<file path="config.mk">
export PLATFORM = ihp-sg13g2
export DESIGN_NAME = gpio_input_conditioner
export DESIGN_NICKNAME = d
export VERILOG_FILES = /design/src/rtl/gpio_cond_pkg.sv /design/src/rtl/gpio_pin_filter.sv /design/src/rtl/gpio_input_conditioner.sv
export SDC_FILE = /design/constraint.sdc
export NUM_CORES = 1
export LEC_CHECK = 0
export BUFFER_PORTS_ARGS = -buffer_cell sg13g2_buf_2
export CAP_MARGIN = 40
export CORE_MARGIN = 20
export CORE_UTILIZATION = 40
export CTS_BUF_LIST = sg13g2_buf_16
export CTS_CLUSTER_DIAMETER = 30
export CTS_CLUSTER_SIZE = 7
export DETAILED_ROUTE_END_ITERATION = 8
export PLACE_DENSITY_LB_ADDON = 0.2
export SLEW_MARGIN = 10
export SYNTH_ARGS = -nofsm -noshare
export SYNTH_HDL_FRONTEND = slang
export SYNTH_SLANG_ARGS = --single-unit
</file>
<file path="constraint.sdc">
create_clock -name HCLK -period 3.71 [get_ports HCLK]
set_input_delay 0.742 -clock HCLK [delete_from_list [all_inputs] [get_ports HCLK]]
set_output_delay 0.742 -clock HCLK [all_outputs]
set_load 0.02 [all_outputs]
</file>
<file path="src/rtl/gpio_cond_pkg.sv">
// gpio_cond_pkg: shared widths and types for the GPIO input conditioner
package gpio_cond_pkg;
  localparam int GPIO_PORTWIDTH = 16;
  localparam int GPIO_CNT_W = 8;
  localparam int GPIO_PRE_W = 16;
  typedef logic [GPIO_CNT_W-1:0] db_cnt_t;
endpackage

</file>
<file path="src/rtl/gpio_pin_filter.sv">
// gpio_pin_filter: per-pin synchroniser plus tick-sampled debounce filter
module gpio_pin_filter
  import gpio_cond_pkg::*;
#(
  parameter int SYNC_STAGES = 2,
  parameter int CNT_W = GPIO_CNT_W,
  parameter logic RESET_BIT = 1'b0
) (
  input  logic             HCLK,
  input  logic             HRESETn,
  input  logic             pad,
  input  logic             tick,
  input  logic             dben,
  input  logic             mask,
  input  logic [CNT_W-1:0] thresh,
  output logic             filt
);
  logic [SYNC_STAGES-1:0] sync_q;
  logic [CNT_W-1:0] cnt;
  logic [CNT_W:0] nxt;
  logic sync, accept;
  assign sync = sync_q[SYNC_STAGES-1];
  assign nxt = {1'b0, cnt} + (CNT_W+1)'(1);
  // a zero threshold always satisfies the compare, so it acts like one
  assign accept = nxt >= {1'b0, thresh};
  always_ff @(posedge HCLK or negedge HRESETn)
    if (!HRESETn) begin
      sync_q <= {SYNC_STAGES{RESET_BIT}};
      cnt <= '0;
      filt <= RESET_BIT;
    end else begin
      sync_q <= {sync_q[SYNC_STAGES-2:0], pad};
      if (mask || !dben) begin
        cnt <= '0;
        if (!dben) filt <= sync;
      end else if (tick) begin
        if (sync == filt) cnt <= '0;
        else if (accept) begin
          filt <= sync;
          cnt <= '0;
        end else cnt <= &cnt ? cnt : nxt[CNT_W-1:0];
      end
    end
endmodule

</file>
<file path="src/rtl/gpio_input_conditioner.sv">
// gpio_input_conditioner: pad-side PORTIN stage with sync, debounce, masking and edge pulses
module gpio_input_conditioner
  import gpio_cond_pkg::*;
#(
  parameter int PORTWIDTH = GPIO_PORTWIDTH,
  parameter int SYNC_STAGES = 2,
  parameter int CNT_W = GPIO_CNT_W,
  parameter int PRE_W = GPIO_PRE_W,
  parameter logic [PORTWIDTH-1:0] RESET_VAL = '0
) (
  input  logic                 HCLK,
  input  logic                 HRESETn,
  input  logic [PORTWIDTH-1:0] PAD_IN,
  input  logic [PORTWIDTH-1:0] PORTEN,
  input  logic [PORTWIDTH-1:0] DBEN,
  input  logic [CNT_W-1:0]     DB_THRESH,
  input  logic [PRE_W-1:0]     PRESCALE,
  output logic [PORTWIDTH-1:0] PORTIN_CLEAN,
  output logic [PORTWIDTH-1:0] RISE_PULSE,
  output logic [PORTWIDTH-1:0] FALL_PULSE,
  output logic                 TICK
);
  logic [PRE_W-1:0] pre_cnt;
  logic [PORTWIDTH-1:0] filt, prev;
  // >= compare lets a lowered PRESCALE wrap immediately instead of locking up
  assign TICK = HRESETn & (pre_cnt >= PRESCALE);
  assign PORTIN_CLEAN = filt & ~PORTEN;
  always_ff @(posedge HCLK or negedge HRESETn)
    if (!HRESETn) begin
      pre_cnt <= '0;
      prev <= RESET_VAL;
      RISE_PULSE <= '0;
      FALL_PULSE <= '0;
    end else begin
      pre_cnt <= TICK ? '0 : pre_cnt + PRE_W'(1);
      prev <= PORTIN_CLEAN;
      RISE_PULSE <= PORTIN_CLEAN & ~prev;
      FALL_PULSE <= ~PORTIN_CLEAN & prev;
    end
  for (genvar g = 0; g < PORTWIDTH; g++) begin : g_pin
    gpio_pin_filter #(
      .SYNC_STAGES(SYNC_STAGES),
      .CNT_W(CNT_W),
      .RESET_BIT(RESET_VAL[g])
    ) u_pin (
      .HCLK(HCLK),
      .HRESETn(HRESETn),
      .pad(PAD_IN[g]),
      .tick(TICK),
      .dben(DBEN[g]),
      .mask(PORTEN[g]),
      .thresh(DB_THRESH),
      .filt(filt[g])
    );
  end
endmodule

</file>
# [Yosys cells after proc, flatten, opt, wreduce, memory -nomap -nowiden]
# Cells that the tools add are included.
[totals] register_bits=240 input_bits=74 elab_cells=430
[op_classes] add_sub_neg=17 magnitude_cmp=17 eq_ne=64 mux=161 bitwise=7 n_reduce_logical=112
[op_table] cell="8-bit two-way mux" n=80
[op_table] cell="8-bit by 1-bit adder with 9-bit output, second input constant" n=16
[op_table] cell="9-bit by 8-bit greater-or-equal comparator with 1-bit output" n=16
[op_table] cell="8-bit AND reduction" n=16
[op_table] cell="1-bit two-way mux" n=80
[op_table] cell="4-bit by 1-bit != test with 1-bit output, second input constant" n=16
[op_table] cell="4-bit AND reduction" n=16
[op_table] cell="2-bit nonzero test" n=32
[op_table] cell="16-bit AND" n=3
[op_table] cell="16-bit inverter" n=3
[op_table] cell="2-bit by 1-bit != test with 1-bit output, second input constant" n=16
[op_table] cell="2-bit != test, second input constant" n=16
[op_table] cell="2-bit AND reduction" n=16
[op_table] cell="16-bit by 1-bit adder with 16-bit output, second input constant" n=1
[op_table] cell="1-bit equality test" n=16
[op_table] cell="16-bit greater-or-equal comparator" n=1
[op_table] cell="1-bit logical NOT" n=16
[op_table] cell="1-bit logical OR" n=16
[op_table] cell="16-bit two-way mux" n=1
[op_table] cell="1-bit AND" n=1

# [Depth between registers and ports, before layout]
# Gate-level depths: netlist of the first run.
[depth] depth_word=6 ltp_mapped=15 depth_no_buf=10

# [Hierarchy]
# From an unflattened synthesis of the first run, not the netlist that was laid out.
[hier_totals] hier_cells=2043 area_unflattened_um2=28938.8
[modules_own_cells] module="gpio_pin_filter at g_pin[0].u_pin ..." n_inst=15 cells_per_inst=112 area_per_inst_um2=1504.1
[modules_own_cells] module="gpio_input_conditioner" n_inst=1 cells_per_inst=240 area_per_inst_um2=4724.7
[modules_own_cells] module="gpio_pin_filter at g_pin[9].u_pin" n_inst=1 cells_per_inst=123 area_per_inst_um2=1652.6

# [Worst setup path before layout of the first run]
# Ideal clock, no wire load.
[synth_path] kind="input port to output port" start="in PRESCALE[15]" end="out TICK" t_arrival_ns=1.905 slack_ns=1.063 path_stages=12 n_path_buf=5 path_cell_list="xor2_1 > nor3_1 > and3_1 > and3_1 > and4_1 > buf_4 > nor3_2 > buf_4 > inv_4 > buf_8 > buf_8 > buf_2"
[synth_via] elab_chain_len=2
[synth_lines] item="start: declaration" line_no="gpio_input_conditioner.sv:17" text="input logic [PRE_W-1:0] PRESCALE,"
[synth_lines] item="16-bit greater-or-equal comparator" line_no="gpio_input_conditioner.sv:26" text="assign TICK = HRESETn & (pre_cnt >= PRESCALE);"
[synth_lines] item="1-bit AND" line_no="gpio_input_conditioner.sv:26"
[synth_lines] item="end: declaration" line_no="gpio_input_conditioner.sv:21" text="output logic TICK"
# Every way passes these cells.

# [Worst setup path after layout of the first run]
[layout_path] start="in PRESCALE[0]" end="out TICK"
# The elaborated chain is that of the path after synthesis.

==> results of run 1 <==
## cell type report
type	count	share of cell area, %
clock inverter	55	1.15
inverter	179	2.92
multi-input combinational	1357	39.0
timing repair buffer	284	6.80
sequential	240	34.9
clock buffer	113	15.2
## routing by layer
metal,part of all wire (%),GRT usage [%],vias up
Metal1,-,-,7434
Metal2,52,20.7,6652
Metal3,44,13.6,407
Metal4,4.0,0.158,8
Metal5,0.11,0,-
## sequential cells by signal, indices dropped and copies added, names as in the netlist
name / flops
pre_cnt: 16
prev: 16
g_pin.u_pin.filt: 16
RISE_PULSE: 16
FALL_PULSE: 16
g_pin.u_pin.cnt: 128
g_pin.u_pin.sync_q: 32
## worst reg2reg max path: cells and delay by family (launching register included)
family,cells,stage delay (ps)
AOI/OAI and AO/OA,6,1090
and+or+nand+nor,3,440
buffers and inverters,2,420
DFF,1,220
## power groups by stage
stage	registers (mW)	logic [mW]	clock network [mW]
2_1_floorplan	3.73	0.453	0
3_3_place_gp	3.74	0.592	0
3_5_place_dp	3.74	0.598	0
4_1_cts	3.72	0.603	5.96
5_1_grt	3.73	0.670	6.12
6_report	3.72	0.598	5.92
## worst min path at each step
stage | start | end | slack (ps) | depth (start not counted)
after floorplan | g_pin[0].u_pin.sync_q[0] | g_pin[0].u_pin.sync_q[1] | 180 | 0
after detailed placement | g_pin[5].u_pin.sync_q[0] | g_pin[5].u_pin.sync_q[1] | 180 | 0
after CTS | g_pin[3].u_pin.sync_q[0] | g_pin[3].u_pin.sync_q[1] | 190 | 0
after global placement | g_pin[5].u_pin.sync_q[0] | g_pin[5].u_pin.sync_q[1] | 180 | 0
after global routing | g_pin[3].u_pin.sync_q[0] | g_pin[3].u_pin.sync_q[1] | 190 | 0
final | g_pin[3].u_pin.sync_q[0] | g_pin[3].u_pin.sync_q[1] | 190 | 0
## cell usage in the layout, fill, tap and decap left out, types with 2 or more instances in the layout
cell        n
and2_1     57
and3_1      7
a21oi_1   168
or3_1      19
nand4_1    73
nand2_1   171
xnor2_1    15
nand3b_1   18
o21ai_1   210
a21o_1     17
and4_1     20
buf_16    113
nor4_1     19
dfrbpq_1  240
xor2_1     22
a21oi_2     6
nand2b_1   91
inv_1     203
nand3_1    65
buf_2     126
a22oi_1    66
nor2_1    116
mux2_1     19
inv_4      11
or2_1      10
nor2b_1    32
nand2_2     4
nor3_2      2
a221oi_1   56
inv_2      20
nor3_1     71
buf_1     158
## cell families (layout without fill, tap and decap cells)
family | Yosys count | count (layout) | synth area share [%]
and+or+nand+nor | 778 | 778 | 24.4
xor gates and xnor gates | 37 | 37 | 1.87
AOI/OAI and AO/OA | 523 | 523 | 18.4
buffers and inverters | 440 | 631 | 13.1
DFF | 240 | 240 | 41.0
muxes | 19 | 19 | 1.20
==> results_dict.tcl, run 1 <==
set metrics [dict create \
    outcome "complete, but fails checks" \
    violations_in_the_final_reports "fanout limit" \
    timing.critical_path.cells "buf_2 > nor2b_1 > a221oi_1 > a221oi_1 > o21ai_1 > and4_1 > nor3_2 > inv_4 > buf_2" \
    p_int_mw 8.35 \
    synthCells 2037 \
    multiInputGateArea_mm2 0.0131 \
    worstRegToRegCells 11 \
    synth_warnings 1 \
    power.share.switching_pct 18.4 \
    cts.repair.resized 0 \
    grt_setup_unrepaired "no" \
    placeableCoreArea_mm2 0.0707 \
    avgSynthCellArea_um2 14.1 \
    netlist_top_cells_area "dfrbpq_1, o21ai_1, a21oi_1, nand2_1, inv_1" \
    yosys_most_used_dff "dfrbpq_1" \
    clk_transition_reported_paths_ps 20 \
    final.setup.worst_slack_ps 996 \
    drtPass1Iterations 5 \
    placement_rows 70 \
    io_buffers 122 \
    min_period_ps 2710 \
    regToRegEndpoint "g_pin[13].u_pin.cnt[2]" \
    maximum_resistive_drop_on_vdd_v 0.00471 \
    drt.antenna.violating_nets 0 \
    post_cts.repair.setup_buffers 0 \
    num-nets-final 2234 \
    routed_via_density 6.51 \
    setup_skew_ps 5.20 \
    max_freq_mhz 368 \
    finalCritPeriodShare_pct 73.2 \
    synth_top_area_share_pct 41.0 \
    dr.first_iter.drc_count 838 \
    worst_r2r_startpoint "g_pin[13].u_pin.cnt[1]" \
    clk_latency_ps 320 \
    cts.sink_count 240 \
    wl_um 60900 \
    library_cell_contributing_the_largest_single_delay_on_the_critical_path "nor3_2" \
    synth.ff_latch_count 240 \
    synthMostInstantiatedCell "dfrbpq_1" \
    clock_tree.htree_level_count 4 \
    post-route-util_pct 47.6 \
    critPathBufInv 3 \
    detail_route.wirelength.metal2_um 31600 \
    worst_slew_margin_rel_pct 72.4 \
    worst_pin_slew_ps 693 \
    worstSetupPathType "input port to output port" \
    total_leakage_power_nw 2550 \
    first_global_vias 14306 \
    grt_start_max_net_pins 17 \
    die_height_um 308 \
    final.hold.worst_slack_ps 190 \
    final.fill_count 4176 \
    dp_hpwl_um 45500 \
    layout.cell_area.non_filler_mm2 0.0337 \
    hold_class "register to register" \
    cellPowerDensity_mw_per_mm2 304 \
    route.metal4.wl_um 2440 \
    crit_start "PRESCALE[0]" \
    pwr-share-clk_pct 57.8 \
    crit_path_end "TICK" \
    antennaDiodeCount 0 \
    timing.critical_path.to_type "output port" \
    wl_metal3_um 26900 \
    critical_path.startpoint_type "input port" \
    detailedPlace.worstSlack_ps 703 \
    dp.cells 2060 \
    effective_utilization_at_floorplan_pct 40.5 \
    tritoncts "done" \
    drive_gt1_share_pct 12.7 \
    worstSetupPathDepth 9 \
    arrival_ps 1970 \
    number_of_vias_after_detailed_routing 14501 \
    seqPwrFrac_pct 36.3 \
    synth_top_cells_by_count "dfrbpq_1, o21ai_1, inv_1, nand2_1, a21oi_1" \
    grt_first_pass_wirelength_um 95600 \
    fp.dieW_um 308 \
    tritoncts.num_buffers 98 \
    clockRootBuffer "buf_16" \
    cp_slowest_stage_delay_ps 250 \
    count_of_cell_types_in_the_netlist 37 \
    max-cap-violations 0 \
    synth_largest_area_cell "dfrbpq_1" \
    finalSetupViolCount 0 \
    grt_use_total_pct 8.42 \
    netlist_area_before_placement_mm2 0.0287 \
    num_io_pins 123 \
    report.final.hold_viol_count 0 \
    crit_path_max_fanout 8 \
    finish.cell_count_without_fillers 2228 \
    register_area_mm2 0.0118 \
    buffers_from_clock_root_to_sink_at_most 3 \
    fanout_violations 1 \
    antenna_found_initial 1 \
    power_mw 10.2 \
    worst-r2r-setup-slack_ps 1420 \
    synth.net_count 2111 \
    comb_power_share_pct 5.8 \
    p_switching_mw 1.89 \
    well_tap_count 0 \
    synth.yosys.seq_area_share_pct 41.0 \
    area.growth.synth_to_final_pct 17.6 \
    detailed_place.area_mm2 0.0282 \
    post_cts_hold_buffer_count 0 \
    grt_remaining_overflow 0 \
    timing.critical_path.max_delay_family "simple AND/OR/NAND/NOR gates" \
    route.detailed.wl_per_inst_um 27.4 \
    floorplan.die_area_mm2 0.0946 \
    worstPathRequired_ps 2970 \
    drcViolationCount 0 \
    finalWeightedCongestion 0.491 \
    report.final.slew_viol_count 0 \
    setup_tns_ps 0 \
]
Power figures use the tool's default switching activity.
==> inputs of run 2 (changes only) <==
==> constraint.sdc (replaced) <==
create_clock -name HCLK -period 2.4 [get_ports HCLK]
set_input_delay 0.48 -clock HCLK [delete_from_list [all_inputs] [get_ports HCLK]]
set_output_delay 0.48 -clock HCLK [all_outputs]
set_load 0.02 [all_outputs]
==> run 2 against run 1 <==
The flow still finishes with violations (fanout limit). Clock power rose by 55%. Routed wire length rose by 1.7%. Die area did not move. Final cell count rose by 3.0%. Largest power group unchanged. Combinational power rose by 64%. Non-clock buffer count rose by 58. Hold slack got worse by 2.7 ps. Total power rose by 55%. Critical path type unchanged. Clock-buffer cell count did not move. Clock skew rose by 3.9 ps.
==> results_dict.tcl, run 2 (synthesis gave the netlist of run 1 again) <==
set metrics [dict create \
    clock_tree.htree_level_count 4 \
    hold_class "register to register" \
    placeableCoreArea_mm2 0.0707 \
    drive_gt1_share_pct 15.1 \
    num-nets-final 2295 \
    well_tap_count 0 \
    worstSetupPathType "input port to output port" \
    worst_slew_margin_rel_pct 83.6 \
    first_global_vias 14455 \
    cts.repair.resized 0 \
    clk_latency_ps 320 \
    fanout_violations 1 \
    grt_first_pass_wirelength_um 96600 \
    worst_r2r_startpoint "g_pin[9].u_pin.cnt[2]" \
    violations_in_the_final_reports "fanout limit" \
    hold_path_depth 0 \
    post_cts_hold_buffer_count 0 \
    detail_route.wirelength.metal2_um 32500 \
    timing.critical_path.to_type "output port" \
    die_height_um 308 \
    route.metal4.wl_um 2670 \
    routed.top_layer "Metal4" \
    worstPathRequired_ps 1920 \
    post-route-util_pct 48.7 \
    max_freq_mhz 468 \
    io_buffers 122 \
    dr.first_iter.drc_count 814 \
    detailed_place.area_mm2 0.0289 \
    regMostFlops "g_pin.u_pin.cnt" \
    drcViolationCount 0 \
    tritoncts "done" \
    worstRegToRegCells 11 \
    routed_via_density 6.42 \
    library_cell_contributing_the_largest_single_delay_on_the_critical_path "a221oi_1" \
    largestRegisters "g_pin.u_pin.cnt x128, g_pin.u_pin.sync_q x32" \
    antenna_found_initial 0 \
    setup_skew_ps 9.10 \
    grt_use_total_pct 8.51 \
    drtPass1Iterations 5 \
    power_mw 15.9 \
    grt_setup_unrepaired "no" \
    clk_transition_reported_paths_ps 20 \
    drt.antenna.violating_nets 0 \
    finalSetupViolCount 0 \
    regToRegEndpoint "g_pin[9].u_pin.cnt[3]" \
    fp.dieW_um 308 \
    maximum_resistive_drop_on_vdd_v 0.0230 \
    timing.critical_path.max_delay_family "compound AO/OA/AOI/OAI gates" \
    finalWeightedCongestion 0.488 \
    post_cts.repair.setup_buffers 0 \
    dp_hpwl_um 46100 \
    outcome "complete, but fails checks" \
    critPathBufInv 3 \
    buffers_from_clock_root_to_sink_at_most 3 \
    critical_path.startpoint_type "input port" \
    route.detailed.wl_per_inst_um 27.0 \
    worst_pin_slew_ps 411 \
    effective_utilization_at_floorplan_pct 40.5 \
    largest_register_ff_count 128 \
    cts.sink_count 240 \
    grt_start_max_net_pins 17 \
    layout_commonest_cell "dfrbpq_1" \
    whs_endpoint "g_pin[13].u_pin.sync_q[1]" \
    report.final.hold_viol_count 0 \
    arrival_ps 1660 \
    layout.cells.most_common_list "dfrbpq_1, o21ai_1, inv_1" \
    cellPowerDensity_mw_per_mm2 462 \
    layout.cell_area.non_filler_mm2 0.0344 \
    hold_sp "g_pin[13].u_pin.sync_q[0]" \
    wl_um 62000 \
    grt_remaining_overflow 0 \
    setup_tns_ps 0 \
    placement_rows 70 \
    timing.critical_path.cells "buf_2 > nor2b_1 > a221oi_1 > a221oi_1 > o21ai_1 > and4_1 > nor3_2 > inv_4 > buf_2" \
    worst-r2r-setup-slack_ps 350 \
    area.growth.synth_to_final_pct 20.2 \
    wl_metal3_um 26900 \
    num_io_pins 123 \
    max-cap-violations 0 \
    cp_slowest_stage_delay_ps 240 \
    antennaDiodeCount 0 \
    tritoncts.num_buffers 101 \
    finalCritPeriodShare_pct 89.1 \
    crit_path_max_fanout 8 \
    total_leakage_power_nw 2500 \
    floorplan.die_area_mm2 0.0946 \
    min_period_ps 2140 \
    report.final.slew_viol_count 0 \
    number_of_vias_after_detailed_routing 14733 \
    clockRootBuffer "buf_16" \
]
[run 2: cell types whose count changed in the layout (fill, tap and decap cells not counted), sizes merged]
cell and change:
inv +8, buf +58
[run 2: how the worst max path moves through the flow]
stage / start / endpoint / slack, ps / cells past startpoint
final: PRESCALE[0] / TICK / 260 / 9
after global routing: pre_cnt[0] / TICK / 90 / 8
after CTS: pre_cnt[0] / TICK / 200 / 8
after detailed placement: PRESCALE[0] / g_pin[13].u_pin.cnt[6] / 50 / 11
after global placement: DB_THRESH[2] / g_pin[3].u_pin.cnt[1] / 90 / 12
after floorplan: PRESCALE[15] / TICK / 280 / 12
[run 2: stage by stage]
stage               setup slack, ps  cells  hold slack [ps]
finish                          262   2294              187
global route                   93.7   2294              175
CTS                             204   2294              188
detailed placement             53.9   2118              184
global placement               85.0   2118              184
floorplan                       277   2037              184
[run 2: area by class of cell]
cell class / count / area (um^2)
inverters: 179 / 983
flip-flops and latches: 240 / 11800
clock buffers: 113 / 5130
repair buffers: 342 / 2990
fillers: 4216 / 36300
clock inverters: 63 / 435
multi-input cells: 1357 / 13100
[run 2: power by group]
part	total, mW	internal (mW)	switching (mW)
logic	0.983	0.391	0.591
registers	5.76	5.66	0.100
clock network	9.18	6.92	2.26
total	15.9	13.0	2.95
[run 2: layer usage]
layer | track usage (%) | vias to the layer above
Metal1 | - | 7575
Metal2 | 21.3 | 6731
Metal3 | 13.4 | 427
Metal4 | 0.113 | 0
Metal5 | 0 | -
